This run uses the IHP SG13G2 PDK with a modified .lib file. The gates' delay, capacitance and power values were changed, so the results differ from those of the original IHP SG13G2. The other PDK files (.lef, .gds, wire RC) are unchanged.

`config.mk`:
```
export PLATFORM = ihp-sg13g2
export DESIGN_NAME = run_ctrl
export DESIGN_NICKNAME = d
export VERILOG_FILES = /design/src/rtl/run_ctrl_pkg.sv /design/src/rtl/run_ctrl_downcnt.sv /design/src/rtl/run_ctrl.sv
export SDC_FILE = /design/constraint.sdc
export NUM_CORES = 1
export LEC_CHECK = 0
export BUFFER_PORTS_ARGS = -buffer_cell sg13g2_buf_4
export CORE_MARGIN = 25
export CORE_UTILIZATION = 47
export CTS_CLUSTER_DIAMETER = 80
export DETAILED_ROUTE_END_ITERATION = 8
export LIB_FILES = /design/modified/sg13g2_stdcell_typ_1p20V_25C.lib
export PLACE_DENSITY = 0.69
export SETUP_SLACK_MARGIN = 0.4
export SLEW_MARGIN = 40
export SYNTH_ARGS = -nofsm -noshare
export SYNTH_HDL_FRONTEND = slang
export SYNTH_SLANG_ARGS = --single-unit
```
`constraint.sdc`:
```
create_clock -name Clk -period 6.41 [get_ports Clk]
set_input_delay 1.282 -clock Clk [delete_from_list [all_inputs] [get_ports Clk]]
set_output_delay 1.282 -clock Clk [all_outputs]
set_load 0.05 [all_outputs]
```
`src/rtl/run_ctrl_pkg.sv`:
```
// run_ctrl shared types and defaults.
// State encoding plus default timing constants.
package run_ctrl_pkg;

  typedef enum logic [2:0] {
    S_IDLE  = 3'd0,
    S_HOLD  = 3'd1,
    S_RUN   = 3'd2,
    S_FLUSH = 3'd3,
    S_DONE  = 3'd4
  } state_t;

  localparam int DEF_RST_CYCLES   = 4;
  localparam int DEF_FLUSH_CYCLES = 2;
  localparam int DEF_DEF_LIMIT    = 625;

  function automatic int max2(input int a, input int b);
    return (a > b) ? a : b;
  endfunction

endpackage

```
`src/rtl/run_ctrl_downcnt.sv`:
```
// Loadable down-counter with zero flag.
// Shared by the reset-hold and flush windows.
module run_ctrl_downcnt #(
  parameter int W = 2
) (
  input  logic         clk,
  input  logic         rst_n,
  input  logic         load,
  input  logic         dec,
  input  logic [W-1:0] val,
  output logic         zero
);

  logic [W-1:0] cnt;

  always_ff @(posedge clk or negedge rst_n) begin
    if (!rst_n) begin
      cnt <= '0;
    end else if (load) begin
      cnt <= val;
    end else if (dec && cnt != '0) begin
      cnt <= cnt - 1'b1;
    end
  end

  assign zero = (cnt == '0);

endmodule

```
`src/rtl/run_ctrl.sv`:
```
// Run controller: CPU reset hold, budgeted run,
// flush window for trace dump, then done.
module run_ctrl
  import run_ctrl_pkg::*;
#(
  parameter int CNT_W        = 16,
  parameter int RST_CYCLES   = DEF_RST_CYCLES,
  parameter int FLUSH_CYCLES = DEF_FLUSH_CYCLES,
  parameter int DEF_LIMIT    = DEF_DEF_LIMIT
) (
  input  logic             Clk,
  input  logic             iReset,
  input  logic             iStart,
  input  logic             iHalt,
  input  logic [CNT_W-1:0] iLimit,
  output logic             oCpuReset,
  output logic             oRunning,
  output logic             oFlush,
  output logic             oDone,
  output logic             oTimeout,
  output logic [CNT_W-1:0] oCycles
);

  localparam int CMAX = max2(RST_CYCLES, FLUSH_CYCLES);
  localparam int DW   = (CMAX > 2) ? $clog2(CMAX) : 1;

  state_t         state, nxt;
  logic [CNT_W-1:0] limit;
  logic           start, ld, dec, zero, last, stop;
  logic [DW-1:0]  ldval;

  run_ctrl_downcnt #(.W(DW)) u_cnt (
    .clk   (Clk),
    .rst_n (iReset),
    .load  (ld),
    .dec   (dec),
    .val   (ldval),
    .zero  (zero)
  );

  assign last = (oCycles == limit - 1'b1);
  assign stop = iHalt || last;

  always_comb begin
    nxt   = state;
    start = 1'b0;
    ld    = 1'b0;
    dec   = 1'b0;
    ldval = '0;
    unique case (state)
      S_IDLE, S_DONE: begin
        if (iStart) begin
          nxt   = S_HOLD;
          start = 1'b1;
          ld    = 1'b1;
          ldval = DW'(RST_CYCLES - 1);
        end
      end
      S_HOLD: begin
        if (zero) nxt = S_RUN;
        else      dec = 1'b1;
      end
      S_RUN: begin
        if (stop) begin
          nxt   = S_FLUSH;
          ld    = 1'b1;
          ldval = DW'(FLUSH_CYCLES - 1);
        end
      end
      S_FLUSH: begin
        if (zero) nxt = S_DONE;
        else      dec = 1'b1;
      end
      default: nxt = S_IDLE;
    endcase
  end

  always_ff @(posedge Clk or negedge iReset) begin
    if (!iReset) begin
      state    <= S_IDLE;
      limit    <= CNT_W'(DEF_LIMIT);
      oCycles  <= '0;
      oTimeout <= 1'b0;
    end else begin
      state <= nxt;
      if (start) begin
        limit    <= (iLimit == '0) ? CNT_W'(DEF_LIMIT) : iLimit;
        oCycles  <= '0;
        oTimeout <= 1'b0;
      end
      if (state == S_RUN) begin
        oCycles <= oCycles + 1'b1;
        if (stop) oTimeout <= ~iHalt;
      end
    end
  end

  // CPU stays out of reset through flush/done so its state can be dumped.
  assign oCpuReset = (state == S_RUN) || (state == S_FLUSH)
                  || (state == S_DONE);
  assign oRunning  = (state == S_RUN);
  assign oFlush    = (state == S_FLUSH);
  assign oDone     = (state == S_DONE);

endmodule

```
`ihp-sg13g2_excerpts/config.mk`:
```
# Some lines of ihp-sg13g2/config.mk
# The design's config.mk overrides what is set with ?=.
export DONT_USE_CELLS += \
sg13g2_lgcp_1 \
sg13g2_sighold \
sg13g2_slgcp_1 \
sg13g2_dfrbp_2
export CORE_MARGIN ?= 17.5
export PLACE_DENSITY ?= 0.65
export MIN_ROUTING_LAYER    ?= Metal2
export MAX_ROUTING_LAYER    ?= Metal5
```
`ihp-sg13g2_excerpts/tech.lef`:
```
# Some lines of ihp-sg13g2/lef/sg13g2_tech.lef
LAYER Metal1
  TYPE ROUTING ;
  DIRECTION HORIZONTAL ;
  PITCH 0.42 ;
  WIDTH 0.16 ;
END Metal1
LAYER Metal2
  TYPE ROUTING ;
  DIRECTION VERTICAL ;
  PITCH 0.48 ;
  WIDTH 0.20 ;
END Metal2
LAYER Metal3
  TYPE ROUTING ;
  DIRECTION HORIZONTAL ;
  PITCH 0.42 ;
  WIDTH 0.20 ;
END Metal3
LAYER Metal4
  TYPE ROUTING ;
  DIRECTION VERTICAL ;
  PITCH 0.48 ;
  WIDTH 0.20 ;
END Metal4
LAYER Metal5
  TYPE ROUTING ;
  DIRECTION HORIZONTAL ;
  PITCH 0.42 ;
  WIDTH 0.20 ;
END Metal5
# Some lines of ihp-sg13g2/lef/sg13g2_stdcell.lef
SITE CoreSite
  CLASS CORE ;
  SIZE 0.48 BY 3.78 ;
END CoreSite
```
`ihp-sg13g2_excerpts/setRC.tcl`:
```
# Some lines of ihp-sg13g2/setRC.tcl
# kohm/um and pF/um, for estimates until the routed wires are extracted.
set_layer_rc -layer Metal2 -resistance 2.53519E-03 -capacitance 1.69121E-04
set_layer_rc -layer Metal3 -resistance 1.54329E-03 -capacitance 1.82832E-04
set_layer_rc -layer Metal4 -resistance 6.31424E-04 -capacitance 1.66454E-04
set_layer_rc -layer Metal5 -resistance 6.84051E-04 -capacitance 8.57431E-05
set_wire_rc -signal -resistance 2.07259E-03 -capacitance 1.73072E-04
set_wire_rc -clock -resistance 2.48603E-03 -capacitance 1.44812E-04
```
`ihp-sg13g2_excerpts/modified/cells.lib`:
```
/* modified .lib (not the original values) */
/* An excerpt, not the whole library; the values are the modified ones that the flow read. It holds,
   for a selection of cell families, the type with the most instances after synthesis (run 1). Some
   cells of the worst setup path after synthesis (run 1) are included. Delay tables are given for
   some arcs of that path, cut to the rows and columns near its slews and loads. Further tables are
   examples, with their first few index points only. Other cells, attributes and tables are omitted.
   */
/* /design/modified/sg13g2_stdcell_typ_1p20V_25C.lib (modified) */
library (sg13g2_stdcell_typ_1p20V_25C) {
  delay_model : table_lookup;
  capacitive_load_unit (1,pf);
  leakage_power_unit : "1pW";
  time_unit : "1ns";
  voltage_unit : "1V";
  nom_voltage : 1.2;
  power_lut_template (POWER_7x7ds1) {
    variable_1 : input_transition_time;
    variable_2 : total_output_net_capacitance;
  }
  lu_table_template (TIMING_DELAY_7x7ds1) {
    variable_1 : input_net_transition;
    variable_2 : total_output_net_capacitance;
  }
  power_lut_template (passive_POWER_7x1ds1) {
    variable_1 : input_transition_time;
  }
  cell (sg13g2_a21oi_1) {
    area : 9.072;
    cell_leakage_power : 74.41;
    pin (Y) {
      direction : "output";
      function : "!((A1*A2)+B1)";
      timing () {
        related_pin : "A1";
        timing_sense : negative_unate;
        timing_type : combinational;
        cell_rise (TIMING_DELAY_7x7ds1) {
          index_1 ("0.0186, 0.0966, 0.174");
          index_2 ("0.001, 0.0234, 0.039");
          values ( \
            "0.0802164, 0.305582, 0.459539", \
            "0.124228, 0.361087, 0.515768", \
            "0.14832, 0.407753, 0.564403" \
          );
        }
      }
    }
    pin (A1) {
      direction : "input";
      capacitance : 0.00325503;
    }
    pin (A2) {
      direction : "input";
      capacitance : 0.00329345;
    }
    pin (B1) {
      direction : "input";
      capacitance : 0.00310855;
    }
  }
  cell (sg13g2_and2_1) {
    area : 9.072;
    cell_leakage_power : 67.4289;
    pin (X) {
      direction : "output";
      function : "(A*B)";
      timing () {
        related_pin : "A";
        timing_sense : positive_unate;
        timing_type : combinational;
        cell_rise (TIMING_DELAY_7x7ds1) {
          index_1 ("0.0186, 0.0966");
          index_2 ("0.001, 0.0234");
          values ( \
            "0.0934795, 0.190466", \
            "0.138867, 0.237225" \
          );
        }
      }
    }
    pin (A) {
      direction : "input";
      capacitance : 0.00300022;
    }
    pin (B) {
      direction : "input";
      capacitance : 0.00299262;
    }
  }
  cell (sg13g2_buf_1) {
    area : 7.2576;
    cell_leakage_power : 68.3965;
    pin (X) {
      direction : "output";
      function : "A";
    }
    pin (A) {
      direction : "input";
      capacitance : 0.00298767;
    }
  }
  cell (sg13g2_buf_2) {
    area : 9.072;
    pin (X) {
      direction : "output";
      function : "A";
      timing () {
        related_pin : "A";
        timing_sense : positive_unate;
        timing_type : combinational;
        cell_rise (TIMING_DELAY_7x7ds1) {
          index_1 ("0.0966, 0.174, 0.3294");
          index_2 ("0.078, 0.1296");
          values ( \
            "0.427302, 0.574699", \
            "0.480137, 0.627716", \
            "0.559215, 0.705936" \
          );
        }
      }
    }
    pin (A) {
      direction : "input";
      capacitance : 0.00345742;
    }
  }
  cell (sg13g2_dfrbpq_1) {
    area : 48.9888;
    cell_leakage_power : 270.573;
    pin (Q) {
      direction : "output";
      function : "IQ";
      timing () {
        related_pin : "CLK";
        timing_sense : non_unate;
        timing_type : rising_edge;
        cell_rise (TIMING_DELAY_7x7ds1) {
          index_1 ("0.0186, 0.0966");
          index_2 ("0.001, 0.0234, 0.039");
          values ( \
            "0.307935, 0.436465, 0.521798", \
            "0.38195, 0.511613, 0.597174" \
          );
        }
      }
    }
    pin (CLK) {
      direction : "input";
      capacitance : 0.00282507;
      internal_power () {
        rise_power (passive_POWER_7x1ds1) {
          index_1 ("0.0186, 0.0966, 0.174");
          values ( \
            "0.0109363, 0.0105539, 0.01058" \
          );
        }
      }
    }
    pin (D) {
      direction : "input";
      capacitance : 0.00144801;
    }
    pin (RESET_B) {
      direction : "input";
      capacitance : 0.00518839;
    }
    ff (IQ,IQN) {
      clear : "RESET_B'";
      clocked_on : "CLK";
      next_state : "D";
    }
  }
  cell (sg13g2_inv_1) {
    area : 5.4432;
    cell_leakage_power : 23.3112;
    pin (Y) {
      direction : "output";
      function : "!(A)";
      timing () {
        related_pin : "A";
        timing_sense : negative_unate;
        timing_type : combinational;
        cell_rise (TIMING_DELAY_7x7ds1) {
          index_1 ("0.0186, 0.0966, 0.174");
          index_2 ("0.0234, 0.039");
          values ( \
            "0.0984804, 0.148639", \
            "0.14776, 0.199917", \
            "0.186795, 0.245035" \
          );
        }
      }
    }
    pin (A) {
      direction : "input";
      capacitance : 0.00278143;
    }
  }
  cell (sg13g2_mux2_1) {
    area : 18.144;
    cell_leakage_power : 182.291;
    pin (X) {
      direction : "output";
      function : "(!S*A0)+(S*A1)";
      timing () {
        related_pin : "A0";
        timing_sense : positive_unate;
        timing_type : combinational;
        cell_rise (TIMING_DELAY_7x7ds1) {
          index_1 ("0.0186, 0.0966, 0.174");
          index_2 ("0.001, 0.0234");
          values ( \
            "0.0917597, 0.173782", \
            "0.133007, 0.215416", \
            "0.161076, 0.244522" \
          );
        }
      }
      internal_power () {
        related_pin : "S";
        rise_power (POWER_7x7ds1) {
          index_1 ("0.0186, 0.0966, 0.174");
          index_2 ("0.001, 0.0234, 0.039");
          values ( \
            "0.0161567, 0.0168341, 0.0168831", \
            "0.0159941, 0.0166372, 0.0167411", \
            "0.0159385, 0.0164556, 0.0165653" \
          );
        }
      }
    }
    pin (A0) {
      direction : "input";
      capacitance : 0.00272494;
    }
    pin (A1) {
      direction : "input";
      capacitance : 0.00282692;
    }
    pin (S) {
      direction : "input";
      capacitance : 0.0049493;
    }
  }
  cell (sg13g2_nand2_1) {
    area : 7.2576;
    cell_leakage_power : 33.3107;
    pin (Y) {
      direction : "output";
      function : "!(A*B)";
    }
    pin (A) {
      direction : "input";
      capacitance : 0.00305909;
    }
    pin (B) {
      direction : "input";
      capacitance : 0.00315681;
    }
  }
  cell (sg13g2_nand2b_1) {
    area : 9.072;
    pin (Y) {
      direction : "output";
      function : "!(!A_N*B)";
      timing () {
        related_pin : "A_N";
        timing_sense : positive_unate;
        timing_type : combinational;
        cell_fall (TIMING_DELAY_7x7ds1) {
          index_1 ("0.0186, 0.0966, 0.174");
          index_2 ("0.001, 0.0234");
          values ( \
            "0.0695418, 0.176141", \
            "0.105292, 0.212551", \
            "0.127472, 0.23506" \
          );
        }
      }
    }
    pin (A_N) {
      direction : "input";
      capacitance : 0.00237671;
    }
    pin (B) {
      direction : "input";
      capacitance : 0.00320689;
    }
  }
  cell (sg13g2_nor2_1) {
    area : 7.2576;
    cell_leakage_power : 33.1694;
    pin (Y) {
      direction : "output";
      function : "!(A+B)";
      timing () {
        related_pin : "A";
        timing_sense : negative_unate;
        timing_type : combinational;
        cell_rise (TIMING_DELAY_7x7ds1) {
          index_1 ("0.0186, 0.0966");
          index_2 ("0.001, 0.0234, 0.039");
          values ( \
            "0.0562102, 0.231709, 0.352013", \
            "0.0879182, 0.273414, 0.394122" \
          );
        }
      }
    }
    pin (A) {
      direction : "input";
      capacitance : 0.00380085;
    }
    pin (B) {
      direction : "input";
      capacitance : 0.00364882;
    }
  }
  cell (sg13g2_o21ai_1) {
    area : 9.072;
    cell_leakage_power : 74.7176;
    pin (Y) {
      direction : "output";
      function : "!((A1+A2)*B1)";
      timing () {
        related_pin : "A1";
        timing_sense : negative_unate;
        timing_type : combinational;
        cell_rise (TIMING_DELAY_7x7ds1) {
          index_1 ("0.0186, 0.0966");
          index_2 ("0.001, 0.0234");
          values ( \
            "0.0802098, 0.268352", \
            "0.114418, 0.307238" \
          );
        }
      }
      internal_power () {
        related_pin : "B1";
        rise_power (POWER_7x7ds1) {
          index_1 ("0.0186, 0.0966, 0.174");
          index_2 ("0.001, 0.0234");
          values ( \
            "0.00200232, 0.00260952", \
            "0.00182099, 0.00233046", \
            "0.0019963, 0.00215943" \
          );
        }
      }
    }
    pin (A1) {
      direction : "input";
      capacitance : 0.00384357;
    }
    pin (A2) {
      direction : "input";
      capacitance : 0.00380828;
    }
    pin (B1) {
      direction : "input";
      capacitance : 0.00365898;
    }
  }
  cell (sg13g2_or3_1) {
    area : 12.7008;
    cell_leakage_power : 60.9615;
    pin (X) {
      direction : "output";
      function : "(A+B+C)";
      timing () {
        related_pin : "A";
        timing_sense : positive_unate;
        timing_type : combinational;
        cell_rise (TIMING_DELAY_7x7ds1) {
          index_1 ("0.0186, 0.0966, 0.174");
          index_2 ("0.001, 0.0234");
          values ( \
            "0.0839233, 0.171856", \
            "0.137075, 0.22552", \
            "0.173211, 0.263076" \
          );
        }
      }
    }
    pin (A) {
      direction : "input";
      capacitance : 0.0025164;
    }
    pin (B) {
      direction : "input";
      capacitance : 0.0024518;
    }
    pin (C) {
      direction : "input";
      capacitance : 0.00233099;
    }
  }
  cell (sg13g2_xor2_1) {
    area : 14.5152;
    cell_leakage_power : 118.283;
    pin (X) {
      direction : "output";
      function : "(A^B)";
      timing () {
        related_pin : "A";
        timing_sense : non_unate;
        timing_type : combinational;
        cell_rise (TIMING_DELAY_7x7ds1) {
          index_1 ("0.0186, 0.0966, 0.174");
          index_2 ("0.001, 0.0234, 0.039");
          values ( \
            "0.0763441, 0.247867, 0.365343", \
            "0.113541, 0.290897, 0.408755", \
            "0.136305, 0.327119, 0.445964" \
          );
        }
      }
    }
    pin (A) {
      direction : "input";
      capacitance : 0.00706668;
    }
    pin (B) {
      direction : "input";
      capacitance : 0.0063168;
    }
  }
}
```
# results with the modified .lib
Word level (Yosys, flattened, before mapping)
Index checks and enable logic that the tools add are counted.
{"block": "word_totals", "n_memories": 0, "ram_bits": 0, "inputBits": 20, "output_inout_bits": 21, "reg_bits": 38, "rom_bits": 0, "latchBits": 0}
{"block": "classes", "div": 0, "n_mux": 22, "shift": 0, "reduce_logical": 13, "bitwise": 1, "eq_ne": 9, "magnitude_cmp": 0, "multipliers": 0, "n_addsub": 3}
{"op": "16-bit 2-to-1 mux", "count": 3}
{"op": "16-bit by 1-bit adder with 16-bit output, second input constant", "count": 1}
{"op": "16-bit == test", "count": 1}
{"op": "16-bit logical NOT", "count": 1}
{"op": "16-bit by 1-bit subtractor with 16-bit output, second input constant", "count": 1}
{"op": "3-bit 2-to-1 mux", "count": 4}
{"op": "3-bit case mux with 4 select lines", "count": 1}
{"op": "1-bit 2-to-1 mux", "count": 9}
{"op": "3-bit by 2-bit == test with 1-bit output, second input constant", "count": 2}
{"op": "2-bit 2-to-1 mux", "count": 3}
{"op": "2-bit by 1-bit inequality test with 1-bit output, second input constant", "count": 3}
{"op": "2-bit nonzero test", "count": 3}
{"op": "2-bit case mux with 2 select lines", "count": 1}
{"op": "4-bit AND reduction", "count": 1}
{"op": "2-bit OR reduction", "count": 2}
{"op": "3-bit by 1-bit == test with 1-bit output, second input constant", "count": 1}
{"op": "3-bit == test, second input constant", "count": 1}
{"op": "3-bit logical NOT", "count": 1}
{"op": "1-bit logical OR", "count": 3}
{"op": "2-bit logical NOT", "count": 1}
{"op": "2-bit inequality test, second input constant", "count": 1}
{"op": "1-bit case mux with 2 select lines", "count": 1}
{"op": "2-bit by 1-bit subtractor with 2-bit output, second input constant", "count": 1}
{"op": "1-bit logical AND", "count": 1}
{"op": "1-bit NOT", "count": 1}

Depth between registers and ports, before layout
Gate-level depths: netlist (run 1).
{"block": "depth", "word_depth": 6, "ltp_mapped": 7}

By module
Synthesis (run 1) repeated with hierarchy kept, for this count alone.
{"block": "unflattened", "hier_cells": 251, "hier_area_um2": 4044.2}
{"mod": "run_ctrl", "cells_each": 240, "area_each_um2": 3862.8, "seq_area_each_um2": 1763.6, "n_inst": 1}
{"mod": "run_ctrl_downcnt", "cells_each": 11, "area_each_um2": 181.4, "seq_area_each_um2": 98.0, "n_inst": 1}

Worst setup path before layout (run 1)
OpenSTA, ideal clock, no wires.
{"block": "synth_timing", "kind": "register to output", "start": "register state[1]", "end": "output port oRunning", "arrival_ps": 1518, "stages_incl_launch_ff": 6, "path_slack_ps": 3610, "path_buffers": 2, "cell_sequence": "dfrbpq_1 > nand2b_1 > nand2b_1 > buf_2 > inv_1 > buf_2"}
{"block": "synth_between", "elab_chain_cells": 1}
{"element": "start: declaration", "line_no": "run_ctrl.sv:27", "rtl": "state_t state, nxt;"}
{"element": "start signal: assignment", "line_no": "run_ctrl.sv:85", "rtl": "state <= nxt;"}
{"element": "3-bit by 2-bit == test with 1-bit output", "line_no": "run_ctrl.sv:101", "rtl": "assign oRunning = (state == S_RUN);"}
{"element": "end: declaration", "line_no": "run_ctrl.sv:17", "rtl": "output logic oRunning,"}
No other way between the ends.

Worst setup path after layout (run 1)
{"block": "layout_timing", "start": "register oCycles[12]", "end": "output port oCycles[12]"}
{"element": "start: declaration", "line_no": "run_ctrl.sv:21", "rtl": "output logic [CNT_W-1:0] oCycles"}
{"element": "start signal: assignment", "line_no": "run_ctrl.sv:92", "rtl": "oCycles <= oCycles + 1'b1;"}
No word-level cell between the ends.

The excerpt's cells in the synthesized netlist (run 1)
{"lib_cell": "dfrbpq_1", "count": 38, "total_area_um2": 1861.6}
{"lib_cell": "o21ai_1", "count": 34, "total_area_um2": 308.4}
{"lib_cell": "a21oi_1", "count": 23, "total_area_um2": 208.7}
{"lib_cell": "nand2_1", "count": 20, "total_area_um2": 145.2}
{"lib_cell": "mux2_1", "count": 14, "total_area_um2": 254.0}
{"lib_cell": "nor2_1", "count": 14, "total_area_um2": 101.6}
{"lib_cell": "inv_1", "count": 12, "total_area_um2": 65.3}
{"lib_cell": "xor2_1", "count": 8, "total_area_um2": 116.1}
{"lib_cell": "nand2b_1", "count": 7, "total_area_um2": 63.5}
{"lib_cell": "and2_1", "count": 6, "total_area_um2": 54.4}
{"lib_cell": "buf_1", "count": 4, "total_area_um2": 29.0}
{"lib_cell": "or3_1", "count": 3, "total_area_um2": 38.1}
{"lib_cell": "buf_2", "count": 3, "total_area_um2": 27.2}
{"lib_cell": "other types (18)", "count": 86, "total_area_um2": 954.1}
{"lib_cell": "total", "count": 272, "total_area_um2": 4227.3}

Worst setup path after synthesis (run 1), arc by arc
OpenSTA, ideal clock, no wires.
{"block": "synth_path_start", "kind": "register to output", "launch_clk_at_ns": 0.0000}
{"lib_cell": "dfrbpq_1", "pins": "CLK to Q", "edge_in_out": "rise to rise", "in_slew_ns": 0.0000, "load_pF": 0.0142, "arc_delay_ns": 0.3661}
{"lib_cell": "nand2b_1", "pins": "B to Y", "edge_in_out": "rise to fall", "in_slew_ns": 0.1340, "load_pF": 0.0089, "arc_delay_ns": 0.1206}
{"lib_cell": "nand2b_1", "pins": "A_N to Y", "edge_in_out": "fall to fall", "in_slew_ns": 0.0845, "load_pF": 0.0064, "arc_delay_ns": 0.1256}
{"lib_cell": "buf_2", "pins": "A to X", "edge_in_out": "fall to fall", "in_slew_ns": 0.0608, "load_pF": 0.0312, "arc_delay_ns": 0.2493}
{"lib_cell": "inv_1", "pins": "A to Y", "edge_in_out": "fall to rise", "in_slew_ns": 0.1232, "load_pF": 0.0294, "arc_delay_ns": 0.1820}
{"lib_cell": "buf_2", "pins": "A to X", "edge_in_out": "rise to rise", "in_slew_ns": 0.1604, "load_pF": 0.0791, "arc_delay_ns": 0.4740}
{"block": "synth_path_end", "arrival_ns": 1.5177, "t_required_ns": 5.1280, "path_slack_ns": 3.6103}

# results with the modified .lib
==> metrics.csv, run 1 <==
stage,metric,value,unit
run_status,status,finished clean,
clock_tree,holdBufCountCts,0,
global_routing,grt_pass1_wl,13.5,mm
placement,placed_cells_incl_taps,324,
detailed_routing,wl_per_cell,25.1,um
clock_tree,cts_tree,built,
cells_and_area,mostFrequentLayoutCells,"buf_4, dfrbpq_1, o21ai_1",
clock_tree,clk_pin_slew,90,ps
clock_tree,clk_path_buf_depth,2,
logic_synthesis,seq_area_frac_synth,0.440,
placement,dp_hpwl,6.63,mm
sta,slew_headroom,0.719,
placement,gp_congestion,0.492,
detailed_routing,postRouteAntennaNets,0,
pwr,power_density,210,mW/mm2
cells_and_area,mostFrequentLayoutCell,buf_4,
cells_and_area,finalCoreUtilization,0.587,
logic_synthesis,postSynthAreaPerCell,15.5,um2
logic_synthesis,synth_nets,292,
logic_synthesis,postSynthCellCount,272,
pwr,design_power_total,1.05,mW
cells_and_area,drive_gt1_frac,0.155,
global_routing,grt_pass1_vias,2141,
placement,numPortBuffers,40,
pwr,leakagePower,103,nW
clock_tree,clock-sinks,38,
sta,post-route-min-period,3230,ps
cells_and_area,n_antenna_cell,0,
setup_path,arrival,1950,ps
clock_tree,cts_setup_buffers,0,
global_routing,antenna_found_initial,0,
setup_path,crit_required,5130,ps
floorplan,rows,24,
setup_path,r2r_slack,3420,ps
sta,period_share,0.504,
setup_path,r2r_start,state[1],
clock_tree,h-tree-depth,3,
detailed_routing,via_per_inst,6.35,
detailed_routing,wl,8.42,mm
detailed_routing,metal4_length,271,um
cells_and_area,multi_input_area,0.00221,mm2
cells_and_area,fillers,466,
sta,setup_viol,0,
detailed_routing,dr.pass1.iters,4,
detailed_routing,drc_errors,0,
floorplan,fp.dieW,145,um
setup_path,start_kind,flip-flop,
global_routing,grt_max_degree,9,
pwr,ir_worst_vdd,1.83,mV
cells_and_area,regArea,0.00186,mm2
cells_and_area,instances_no_fill,335,
clock_tree,cts_root_buf,buf_4,
hold_path,hold_end,oTimeout,
sta,drv_fanout,0,
setup_path,cp_slowest_stage_delay,500,ps
setup_path,crit_slowest_cell,buf_4,
floorplan,tapCellCount,0,
floorplan,die_h,145,um
logic_synthesis,synth.distinct_cells,31,
global_routing,overflow,0,
setup_path,endpoint_kind,output pin,
cells_and_area,fin_nets,355,
floorplan,io_pins,41,
detailed_routing,route.metal3.wl,3.62,mm
clock_tree,cts_buffers,9,
global_routing,grt_use_total,0.0566,
setup_path,rr_worst_depth,8,
hold_path,min_from,oTimeout,
floorplan,die_area,0.0210,mm2
hold_path,min_path_cells,2,
setup_path,crit_type,reg -> out,
sta,drv_slew,0,
clock_tree,cts.repair.resized,0,
logic_synthesis,synthesis.area,0.00423,mm2
detailed_routing,vias,2128,
sta,tightest_slew,705,ps
job,cap_violations,0,
floorplan,design.core.area,0.00853,mm2
sta,fin_setup_tns,0,ps
detailed_routing,drtIter0Drc,200,
clock_tree,clk_latency,570,ps
logic_synthesis,synth-seq-cells,38,
floorplan,start_util,0.495,
cells_and_area,area_growth,18.5,%
hold_path,hp-class,reg -> reg,
logic_synthesis,ys_warn_count,1,
logic_synthesis,ys.flop_type,dfrbpq_1,
sta,hold_viol,0,
setup_path,cp_max_fo,7,
setup_path,crit_chain,"buf_1, buf_4",
sta,timing.fmax,0.310,GHz
sta,finClkSkew,6.37,ps
detailed_routing,drt-metal2-wl,4.51,mm
sta,rsz0062_at_grt,false,
setup_path,worstReg2RegEnd,oCycles[11],
-- stage by stage --
stage          hold slack (ps)  instance area [um2]  worst slack, ps
2_1_floorplan              510                 4230             3610
3_3_place_gp               543                 4870             2960
3_5_place_dp               532                 4870             2900
4_1_cts                    586                 5010             3160
5_1_grt                    616                 5010             3000
6_report                   580                 5010             3180
-- worst max-delay path, delay by kind of cell (launching register included) --
| kind | cells | cell delay, ps |
|---|---|---|
| flip-flops | 1 | 440 |
| buffers and inverters | 2 | 940 |
-- how the worst max path moves through the flow --
| stage | start | end | slack (ps) |
|---|---|---|---|
| finish | oCycles[12] | oCycles[12] | 3180 |
| global placement | iStart | limit[4] | 2960 |
| global route | state[1] | oRunning | 3000 |
| CTS | oCycles[12] | oCycles[12] | 3160 |
| detailed placement | iStart | limit[6] | 2900 |
| floorplan | state[1] | oRunning | 3610 |
-- final cells by class --
| type | count | area share |
|---|---|---|
| timing repair buffer | 61 | 0.146 |
| clock buffer | 11 | 0.0290 |
| sequential | 38 | 0.371 |
| inverter | 12 | 0.0130 |
| multi-input combinational | 213 | 0.440 |
-- power breakdown --
part	total, mW	internal, mW	switching, mW
clock network	0.130	0.0749	0.0553
logic	0.427	0.223	0.204
registers	0.495	0.422	0.0731
-- logic make-up (layout without fill, tap and decap cells) --
logic type	after synthesis	after routing	synth area share
simple gates	117	117	0.260
compound gates	68	68	0.154
flops	38	38	0.440
buf+inv	21	84	0.0378
xor+xnor	14	14	0.0481
mux	14	14	0.0601
-- synth_stat cells (all sizes together) (3+ instances only) --
cell / count / area share
nand2: 20 / 0.034
and3: 5 / 0.015
nand4: 8 / 0.021
inv: 12 / 0.015
xnor2: 6 / 0.021
xor2: 8 / 0.027
a21o: 3 / 0.0090
nor3: 9 / 0.019
and4: 3 / 0.010
nand2b: 7 / 0.015
buf: 9 / 0.022
nor2: 16 / 0.029
or3: 3 / 0.0090
or2: 3 / 0.0064
a21oi: 23 / 0.049
nand3b: 3 / 0.0090
dfrbpq: 38 / 0.44
mux2: 14 / 0.060
nor2b: 9 / 0.020
a22oi: 6 / 0.015
nand3: 15 / 0.032
o21ai: 34 / 0.073
nor4: 9 / 0.023
and2: 6 / 0.013
-- registers in the layout, summed over array words and instances (netlist names) --
| signal | cells |
|---|---|
| u_cnt.cnt | 2 |
| oCycles | 16 |
| limit | 16 |
| oTimeout | 1 |
| state | 3 |
-- layer usage --
layer / global-route usage / up-vias / part of all wire
Metal1: - / 1131 / -
Metal4: 0.00150 / 2 / 0.032
Metal5: 0 / - / 0.0028
Metal2: 0.145 / 945 / 0.54
Metal3: 0.0865 / 50 / 0.43
(Power assumes the default switching activity.)
==> run 2, diff against run 1 <==
PLACE_DENSITY = 0.72   (was 0.69)
clock period = 2.85 ns   (was 6.41 ns; I/O delays follow)
# results with the modified .lib
==> run 2 against run 1 <==
Against the previous run:
- combinational power grew 130%
- clock power grew 130%
- worst setup slack worse by 2700 ps
- first-iteration DRC count fell by 48%
- sequential power increased by 130%
- largest cell class unchanged
- via count is 0.80% higher
- wire length fell by 1.7%
- cell area is 3.8% higher
- die area unchanged
- power increased by 130%
==> metrics.csv, run 2 (synthesized netlist as in run 1, its figures left out) <==
stage,metric,value,unit
cells_and_area,reg_top3,"limit: 16 flops, oCycles: 16 flops, state: 3 flops",
placement,numPortBuffers,40,
global_routing,grt_use_total,0.0543,
detailed_routing,vias,2145,
setup_path,worstSetupEndpoint,u_cnt.cnt[0],
pwr,design_power_total,2.41,mW
detailed_routing,postRouteAntennaNets,0,
pwr,ir_worst_vdd,5.44,mV
global_routing,grt_max_degree,9,
floorplan,rows,24,
run_status,status,finished clean,
global_routing,antenna_found_initial,0,
sta,drv_fanout,0,
setup_path,worstReg2RegEnd,u_cnt.cnt[0],
cells_and_area,final_cell_area,0.00520,mm2
cells_and_area,drive_gt1_frac,0.227,
floorplan,io_pins,41,
detailed_routing,metal4_length,197,um
floorplan,fp.dieW,145,um
placement,dp_hpwl,6.69,mm
sta,fin_setup_tns,0,ps
detailed_routing,dr.pass1.iters,4,
detailed_routing,drt-metal2-wl,4.21,mm
cells_and_area,fillers,456,
pwr,leakagePower,101,nW
cells_and_area,finalCoreUtilization,0.609,
setup_path,endpoint_kind,flip-flop,
sta,rsz0062_at_grt,true,
placement,place_area,0.00492,mm2
placement,place_ws,354,ps
detailed_routing,via_per_inst,6.24,
detailed_routing,wl,8.28,mm
cells_and_area,area_growth,23.0,%
detailed_routing,drc_errors,0,
sta,drv_slew,0,
sta,setup_viol,0,
setup_path,r2r_slack,460,ps
detailed_routing,route.metal3.wl,3.87,mm
sta,period_share,0.838,
detailed_routing,wl_per_cell,24.1,um
floorplan,die_h,145,um
clock_tree,holdBufCountCts,0,
setup_path,cp_max_fo,6,
setup_path,crit_type,reg -> reg,
clock_tree,cts_tree,built,
cells_and_area,instances_no_fill,344,
cells_and_area,mostFrequentLayoutCells,"buf_4, o21ai_1, dfrbpq_1",
clock_tree,h-tree-depth,3,
setup_path,arrival,2630,ps
sta,finClkSkew,10.9,ps
clock_tree,clk_path_buf_depth,2,
global_routing,grt_pass1_wl,13.2,mm
setup_path,crit_path_start,limit[4],
clock_tree,cts_root_buf,buf_4,
setup_path,r2r_start,limit[4],
detailed_routing,drtIter0Drc,105,
hold_path,hp-class,in -> reg,
sta,post-route-min-period,2390,ps
placement,gp_congestion,0.500,
floorplan,die_area,0.0210,mm2
cells_and_area,fin_nets,360,
setup_path,start_kind,flip-flop,
cells_and_area,mostFrequentLayoutCell,buf_4,
job,cap_violations,0,
placement,placed_cells_incl_taps,327,
sta,tightest_slew,417,ps
sta,slew_headroom,0.834,
sta,timing.fmax,0.419,GHz
floorplan,design.core.area,0.00853,mm2
hold_path,min_path_cells,2,
setup_path,rr_worst_depth,7,
sta,whs,288,ps
floorplan,tapCellCount,0,
pwr,power_density,464,mW/mm2
setup_path,crit_required,3090,ps
sta,setup_ws,461,ps
floorplan,start_util,0.495,
sta,hold_viol,0,
global_routing,grt_pass1_vias,2143,
clock_tree,clk_pin_slew,100,ps
clock_tree,cts_buffers,9,
clock_tree,clock-sinks,38,
global_routing,overflow,0,
cells_and_area,n_antenna_cell,0,
clock_tree,clk_latency,560,ps
run 2: power by group:
| group | internal, mW | switching [mW] |
|---|---|---|
| combinational | 0.527 | 0.462 |
| sequential | 0.959 | 0.164 |
| clock | 0.174 | 0.127 |
run 2: worst min path at each step:
stage,endpoint,startpoint
detailed placement,state[1],state[2]
finish,limit[4],iLimit[4]
floorplan,state[1],state[2]
CTS,limit[4],iLimit[4]
global placement,state[1],state[2]
global route,limit[9],iLimit[9]
run 2: timing repair:
| item | in CTS | in global routing |
|---|---|---|
| setup buffers | 0 | 2 |
| resized for setup | 10 | 13 |
| setup endpoints to repair | 7 | 15 |
| pin swaps | 0 | 4 |
run 2: cell type report:
cell class / count / area, um2 / share of cell area
Clock buffer: 11 / 145 / 0.0279
Clock inverter: 4 / 21.8 / 0.00419
Inverter: 12 / 70.8 / 0.0136
Multi-Input combinational cell: 213 / 2240 / 0.430
Sequential cell: 38 / 1880 / 0.362
Timing Repair Buffer: 66 / 847 / 0.163
run 2: routing by layer:
metal,vias up,share of wire,global-route usage
Metal5,-,0,0
Metal4,0,0.024,0.000428
Metal3,30,0.47,0.0928
Metal2,967,0.51,0.128
Metal1,1148,-,-
run 2: critical path: stages (launching register included):
cell	delay, ps
dfrbpq_1	470
nor2b_2	210
and3_2	310
buf_2	270
nand4_1	140
nand3b_1	110
nand4_1	260
a221oi_1	320
==> run 3, diff against run 2 <==
PLACE_DENSITY = 0.69   (was 0.72)
clock period = 2.4 ns   (was 2.85 ns; I/O delays follow)
# results with the modified .lib
==> run 3 against run 2 <==
Against the previous run:
- cell area increased by 18%
- combinational power grew 70%
- power is 41% higher
- largest power group is now combinational cells
- register-to-register slack lost 400 ps
- fmax up 2.1%
==> metrics.csv, run 3 (synthesized netlist as in run 1, its figures left out) <==
stage,metric,value,unit
hold_path,min_path_cells,2,
floorplan,io_pins,41,
setup_path,cp_max_fo,7,
detailed_routing,postRouteAntennaNets,0,
sta,fin_setup_tns,0,ps
run_status,status,finished clean,
detailed_routing,vias,2354,
clock_tree,clk_latency,590,ps
pwr,power_frac_seq,0.398,
setup_path,arrival,2620,ps
pwr,pwr-share-clk,0.108,
setup_path,crit_slowest_cell,dfrbpq_2,
clock_tree,h-tree-depth,3,
placement,place_area,0.00493,mm2
sta,setup_viol,0,
pwr,switching_share,0.307,
global_routing,grt_pass1_vias,2299,
cells_and_area,final_cell_area,0.00613,mm2
detailed_routing,drc_errors,0,
cells_and_area,mostFrequentLayoutCells,"buf_1, o21ai_1, buf_4",
sta,drv_fanout,0,
sta,timing.fmax,0.427,GHz
sta,tightest_slew,450,ps
pwr,ir_worst_vdd,6.95,mV
setup_path,critical_path.most_common_cell,a22oi_1,
global_routing,grt_pass1_wl,14.5,mm
clock_tree,holdBufCountCts,0,
detailed_routing,wl_per_cell,25.3,um
pwr,p_sw,1.04,mW
cells_and_area,reg_top3,"limit: 16 flops, oCycles: 16 flops, state: 3 flops",
detailed_routing,via_per_inst,6.15,
placement,placed_cells_incl_taps,327,
clock_tree,clk_pin_slew,100,ps
sta,rsz0062_at_grt,true,
cells_and_area,drive_gt1_frac,0.339,
global_routing,overflow,0,
floorplan,rows,24,
setup_path,rr_worst_depth,6,
sta,finClkSkew,13.2,ps
clock_tree,cts_buffers,9,
setup_path,endpoint_kind,flip-flop,
hold_path,hp-class,in -> reg,
placement,gp_congestion,0.497,
global_routing,grt_use_total,0.0607,
sta,period_share,0.975,
floorplan,tapCellCount,0,
placement,dp_hpwl,6.72,mm
sta,drv_slew,0,
placement,numPortBuffers,40,
pwr,power_density,554,mW/mm2
setup_path,cp_slowest_stage_delay,540,ps
cells_and_area,fin_nets,398,
cells_and_area,n_antenna_cell,0,
cells_and_area,instances_no_fill,383,
floorplan,start_util,0.495,
setup_path,crit_type,reg -> reg,
detailed_routing,drtIter0Drc,221,
floorplan,die_area,0.0210,mm2
setup_path,crit_required,2680,ps
job,cap_violations,0,
setup_path,start_kind,flip-flop,
pwr,comb_power_share,0.494,
sta,post-route-min-period,2340,ps
pwr,leakagePower,96.8,nW
cells_and_area,mostFrequentLayoutCell,buf_1,
floorplan,fp.dieW,145,um
floorplan,die_h,145,um
setup_path,crit_chain,"xor2_1, nor2b_1, a22oi_1, a22oi_1, nand4_1, a221oi_1",
clock_tree,clk_path_buf_depth,2,
floorplan,design.core.area,0.00853,mm2
global_routing,grt_max_degree,9,
detailed_routing,wl,9.67,mm
clock_tree,cts_root_buf,buf_4,
cells_and_area,area_growth,45.1,%
sta,hold_viol,0,
detailed_routing,dr.pass1.iters,4,
clock_tree,cts_tree,built,
global_routing,antenna_found_initial,0,
sta,slew_headroom,0.821,
clock_tree,clock-sinks,38,
pwr,p_int,2.36,mW
[run 3: changes by cell type in the layout (fill, tap and decap cells not counted), moves of 5 or more]
cell and change:
buf_1 +22, buf_8 +21, buf_4 -14, dfrbpq_1 -13
dfrbpq_2 +13, a21oi_1 -11, a21oi_2 +11, buf_16 +7
nor2_1 -5, nor2_2 +5
[run 3: final cells by class]
class | count | area (um2)
fill | 386 | 2400
multi-input combinational | 213 | 2340
sequential | 38 | 1910
timing repair buffer | 104 | 1630
clock buffer | 11 | 145
inverter | 12 | 85.3
clock inverter | 5 | 27.2
[run 3: power groups by stage]
| stage | combinational [mW] | clock [mW] | sequential [mW] |
|---|---|---|---|
| global route | 1.79 | 0.409 | 1.38 |
| finish | 1.68 | 0.368 | 1.35 |
| floorplan | 0.796 | 0 | 1.37 |
| CTS | 1.41 | 0.375 | 1.34 |
| detailed placement | 1.14 | 0 | 1.35 |
| global placement | 1.13 | 0 | 1.34 |
[run 3: path summary, 6_finish.rpt]
check / start / to / slack [ps]
worst max-delay path: oCycles[4] / state[0] / 60
min in group asynchronous: iReset / limit[4] / 370
worst min-delay path: iLimit[5] / limit[5] / 150
max in group asynchronous: iReset / oCycles[1] / 1310
worst min register to register: oTimeout / oTimeout / 620
worst max register to register: oCycles[4] / state[0] / 60
[run 3: critical path: cells and delay by family (launching register included)]
family / cells / cell delay [ps]
xor gates and xnor gates: 1 / 250
AOI/OAI and AO/OA: 3 / 780
DFF: 1 / 540
and+or+nand+nor: 2 / 460
[run 3: routing by layer]
layer / routed length, um / vias to the layer above / track usage
Metal1: - / 1233 / -
Metal2: 5150 / 1063 / 0.153
Metal3: 4230 / 58 / 0.0962
Metal4: 294 / 0 / 0
Metal5: 0 / - / 0
[run 3: through the flow]
| stage | util | setup slack [ps] | hold slack [ps] | total power, mW |
|---|---|---|---|---|
| floorplan | - | 48.1 | 510 | 2.17 |
| global placement | 0.577 | 183 | 571 | 2.47 |
| detailed placement | 0.577 | 12.1 | 552 | 2.49 |
| CTS | 0.660 | 97.6 | 149 | 3.13 |
| global route | 0.719 | -81.7 | 105 | 3.58 |
| finish | 0.719 | 59.9 | 153 | 3.40 |
[run 3: timing repair]
action	CTS	global route
gates cloned	0	0
resized for setup	55	48
setup buffers	26	14
hold endpoints to repair	0	0
setup endpoints to repair	32	55
pin swaps	13	26
